--- src/rtl/chunked_magnitude_comparator.sv ---
// Multi-cycle magnitude comparator: walks the operands MSB chunk first, CHUNK bits
// per cycle, stopping at the first differing chunk; eq/gt/lt returned via valid/ready.
module chunked_magnitude_comparator #(
    parameter int WIDTH = 16,
    parameter int CHUNK = 4
) (
    input  logic             clk,
    input  logic             rst,
    input  logic             in_valid,
    output logic             in_ready,
    input  logic [WIDTH-1:0] a,
    input  logic [WIDTH-1:0] b,
    input  logic             signed_mode,
    output logic             out_valid,
    input  logic             out_ready,
    output logic             eq,
    output logic             gt,
    output logic             lt
);

    localparam int NCHUNK = WIDTH / CHUNK;
    localparam int IDX_W  = (NCHUNK > 1) ? $clog2(NCHUNK) : 1;

    typedef enum logic [1:0] {
        S_IDLE    = 2'd0,
        S_COMPARE = 2'd1,
        S_DONE    = 2'd2
    } state_e;

    state_e             state_q, state_d;
    logic [IDX_W-1:0]   idx_q, idx_d;
    logic [WIDTH-1:0]   a_q, a_d;
    logic [WIDTH-1:0]   b_q, b_d;
    logic               signed_q, signed_d;
    logic               eq_q, eq_d;
    logic               gt_q, gt_d;
    logic               lt_q, lt_d;

    logic [WIDTH-1:0]   a_cmp, b_cmp;
    logic [CHUNK-1:0]   chunk_a, chunk_b;

    // Flipping the sign bit maps two's-complement order onto unsigned order.
    assign a_cmp   = a_q ^ {signed_q, {(WIDTH-1){1'b0}}};
    assign b_cmp   = b_q ^ {signed_q, {(WIDTH-1){1'b0}}};
    assign chunk_a = a_cmp[CHUNK*int'(idx_q) +: CHUNK];
    assign chunk_b = b_cmp[CHUNK*int'(idx_q) +: CHUNK];

    // NOTE: every next-state variable gets its default first, so no path can infer a latch.
    always_comb begin
        state_d  = state_q;
        idx_d    = idx_q;
        a_d      = a_q;
        b_d      = b_q;
        signed_d = signed_q;
        eq_d     = eq_q;
        gt_d     = gt_q;
        lt_d     = lt_q;

        case (state_q)
            S_IDLE: begin
                if (in_valid) begin
                    a_d      = a;
                    b_d      = b;
                    signed_d = signed_mode;
                    idx_d    = IDX_W'(NCHUNK - 1);
                    state_d  = S_COMPARE;
                end
            end
            S_COMPARE: begin
                if (chunk_a > chunk_b) begin
                    {eq_d, gt_d, lt_d} = 3'b010;
                    state_d            = S_DONE;
                end else if (chunk_a < chunk_b) begin
                    {eq_d, gt_d, lt_d} = 3'b001;
                    state_d            = S_DONE;
                end else if (idx_q == '0) begin
                    {eq_d, gt_d, lt_d} = 3'b100;
                    state_d            = S_DONE;
                end else begin
                    idx_d = idx_q - IDX_W'(1);
                end
            end
            S_DONE: begin
                if (out_ready) begin
                    state_d = S_IDLE;
                end
            end
            default: state_d = S_IDLE;
        endcase
    end

    // NOTE: sequential state uses non-blocking assignments so every register samples pre-edge values.
    always_ff @(posedge clk or posedge rst) begin
        if (rst) begin
            state_q  <= S_IDLE;
            idx_q    <= '0;
            a_q      <= '0;
            b_q      <= '0;
            signed_q <= 1'b0;
            eq_q     <= 1'b0;
            gt_q     <= 1'b0;
            lt_q     <= 1'b0;
        end else begin
            state_q  <= state_d;
            idx_q    <= idx_d;
            a_q      <= a_d;
            b_q      <= b_d;
            signed_q <= signed_d;
            eq_q     <= eq_d;
            gt_q     <= gt_d;
            lt_q     <= lt_d;
        end
    end

    assign in_ready  = (state_q == S_IDLE);
    assign out_valid = (state_q == S_DONE);
    assign eq        = eq_q;
    assign gt        = gt_q;
    assign lt        = lt_q;

endmodule
--- config.mk ---
export PLATFORM = ihp-sg13g2
export DESIGN_NAME = chunked_magnitude_comparator
export DESIGN_NICKNAME = d
export VERILOG_FILES = /design/src/rtl/chunked_magnitude_comparator.sv
export SDC_FILE = /design/constraint.sdc
export NUM_CORES = 1
export LEC_CHECK = 0
export BUFFER_PORTS_ARGS = -buffer_cell sg13g2_buf_2
export CAP_MARGIN = 40
export CORE_ASPECT_RATIO = 1.2
export CORE_MARGIN = 24
export CORE_UTILIZATION = 45
export CTS_BUF_LIST = sg13g2_buf_8
export DETAILED_ROUTE_END_ITERATION = 7
export PLACE_DENSITY = 0.83
export SETUP_SLACK_MARGIN = 0.3
export SLEW_MARGIN = 30
export SYNTH_ARGS = -nofsm -noshare
export SYNTH_HDL_FRONTEND = slang
export SYNTH_SLANG_ARGS = --single-unit
--- constraint.sdc ---
create_clock -name clk -period 1.4 [get_ports clk]
set_input_delay 0 -clock clk [delete_from_list [all_inputs] [get_ports clk]]
set_output_delay 0 -clock clk [all_outputs]
set_load 0.02 [all_outputs]
==> impl_metrics.ini <==
[setup_path]
startpoint_type = register
crit_start = idx_q[0]
end_kind = register
setup.worst_path.class = reg -> reg
cp_top_family = simple AND/OR/NAND/NOR gates
crit_path_frequent_cell = nand3_1
path_buf_inv = 2
crit_path_cell_trace = buf_8 > mux4_1 > xnor2_1 > nand3_1 > buf_2 > or4_1 > nand3_1
r2r_end = lt
rr_worst_depth = 7
worst-r2r-setup-slack_ns = 0.12
critical_path_depth = 7
cp.arrival_ns = 1.32
endpoint = lt
r2r-start = idx_q[0]
cp_slowest_cell = mux4_1
crit_fanout = 6
cp_data_required_time_ns = 1.45
cpPeakStageDelay_ns = 0.25

[cells_and_area]
drive_gt1_share_pct = 30.8
utilization_pct = 58.3
layout_commonest_cell = buf_2
nets = 246
synthToLayoutAreaGrowth_pct = 22.6
final_cell_mix = buf_2 (49), dfrbpq_1 (38), mux2_1 (33)
antennaDiodeCount = 0
design_area_sq_um = 4210

[cts]
cts_buffers = 9
clk_pin_slew_worst_paths_ns = 0.03
cts_tree = done
root_buffer = buf_8
cts_buffer_depth = 2
clock_latency_ns = 0.17
htree_num_levels = 3
cts.sinks = 40

[global_routing]
grt_max_degree = 9
globalRouteOverflowTotal = 0
grt_pass1_wl_mm = 9.23
grt_antenna_before_repair = 0
grt.total_usage_pct = 4.74
grt_pass1_vias = 1412

[route]
vias = 1262
first_pass_iters = 4
antenna_left = 0
post_drt_via_cell_ratio = 5.90
avgRoutedWirePerCell_microns = 28.1
wl_mm = 6.01
drtIter0Drc = 99
drc = 0

[placed_design]
gp_congestion = 0.498
dp_hpwl_mm = 4.79
pre_cts_slack_ns = 0.0928
place_area_sq_um = 3860
io_buffers = 41

[sta]
finalHoldViolations = 0
setup_tns_ns = 0
drv_slew = 0
slew_headroom_pct = 91.9
worst_slew_pin_slew_ns = 0.202
fin_ws_ns = 0.125
fin_crit_sh_pct = 91.1
fin_crit_ns = 1.28
setup_violations = 0
rsz0062_at_grt = yes
fin_skew_ns = 0.00565
drv_fanout = 0
timing.fmax_mhz = 784

[floorplan]
start_util_pct = 47.6
dieArea_sq_um = 18400
coreArea_sq_um = 7230
nWellTaps = 0
row_count = 24
die-width_microns = 128
num_io_pins = 42
die_h_microns = 144

[synthesis]
syn_area_per_cell_sq_um = 24.9
ys_seq_area_share_pct = 57.0
yosysWarnings = 1
synth_cells = 138
synth_cell_types = 22
syn_area_sq_um = 3440
synth-seq-cells = 40
syn_nets = 175

[run_status]
outcome = complete, no violations

[worst_hold_path]
hp-class = in -> reg

[pwr]
leakage_uw = 0.221
ir_drop_mv = 8.22
power.total_uw = 4690
power_density_nw_per_um2 = 1110

[run]
maxCapViolCount = 0
report_power, final:
| part | total [uW] | internal, uW | switching, uW |
|---|---|---|---|
| registers | 2490 | 2280 | 209 |
| logic | 1410 | 824 | 591 |
| clock network | 787 | 487 | 300 |
how the worst min path moves through the flow:
stage / cells after the start / slack (ns) / start / endpoint
final: 2 / 0.02 / a[9] / a_q[9]
after global routing: 2 / 0.01 / a[6] / a_q[6]
after CTS: 2 / 0.02 / b[0] / b_q[0]
after detailed placement: 2 / 0.19 / b[0] / b_q[0]
after global placement: 2 / 0.19 / a[1] / a_q[1]
after floorplan: 2 / 0.12 / out_ready / state_q[1]
through the flow:
step,hold slack [ns],instances
4_1_cts,0.0162,210
6_report,0.0239,214
2_1_floorplan,0.125,138
3_3_place_gp,0.192,187
5_1_grt,0.0112,214
3_5_place_dp,0.193,187
logic make-up (layout without fill, tap and decap cells):
| family | count (synthesis) | count (layout) | share of synthesized area, % |
|---|---|---|---|
| AO/OA/AOI/OAI | 13 | 13 | 3.80 |
| XOR/XNOR | 6 | 6 | 2.53 |
| buffers and inverters | 11 | 87 | 3.22 |
| flip-flops | 40 | 40 | 57.0 |
| multiplexers | 41 | 41 | 26.3 |
| AND/OR/NAND/NOR | 27 | 27 | 7.18 |
flip-flops by register name, indices dropped and copies added (netlist names):
register and flops:
a_q 16, b_q 16, idx_q 2, state_q 2
eq 1, gt 1, lt 1, signed_q 1
per-layer routing:
layer   vias to the layer above  routed length [microns]  global-route usage, %  share of wire [%]
Metal4                        0                      137                  0.129                2.3
Metal2                      554                     3550                   13.3                 59
Metal5                        -                        0                      0                  0
Metal1                      692                        -                      -                  -
Metal3                       16                     2320                   6.37                 39
area by class of cell:
cell class / count / area (sq um)
clock buffer: 9 / 212
timing repair buffer: 66 / 591
fill: 357 / 3010
clock inverter: 7 / 38.1
sequential: 40 / 1960
inverter: 5 / 27.2
multi-input combinational: 87 / 1380
cells in the mapped netlist:
library cell / number / area share (%)
dfrbpq_1: 40 / 57
mux2_1: 33 / 17
mux4_1: 8 / 8.9
nor2_1: 6 / 1.3
nor2b_1: 6 / 1.6
o21ai_1: 6 / 1.6
inv_1: 5 / 0.79
nand2b_1: 5 / 1.3
a21oi_1: 4 / 1.1
buf_1: 4 / 0.84
nor3_1: 3 / 0.79
xnor2_1: 3 / 1.3
xor2_1: 3 / 1.3
a221oi_1: 2 / 0.84
nand2_1: 2 / 0.42
nand3_1: 2 / 0.53
a22oi_1: 1 / 0.32
and3_1: 1 / 0.37
buf_16: 1 / 1.3
buf_2: 1 / 0.26
nor3_2: 1 / 0.47
or4_1: 1 / 0.42
repair_timing:
| action | in CTS | in global routing |
|---|---|---|
| pin swaps | 4 | 4 |
| hold buffers | 0 | 0 |
| gates cloned | 0 | 0 |
| setup buffers | 7 | 4 |
| resized for setup | 5 | 3 |
| hold endpoints to repair | 0 | 0 |
| endpoints found under the setup margin | 21 | 16 |
Power figures use the tool's default switching activity.
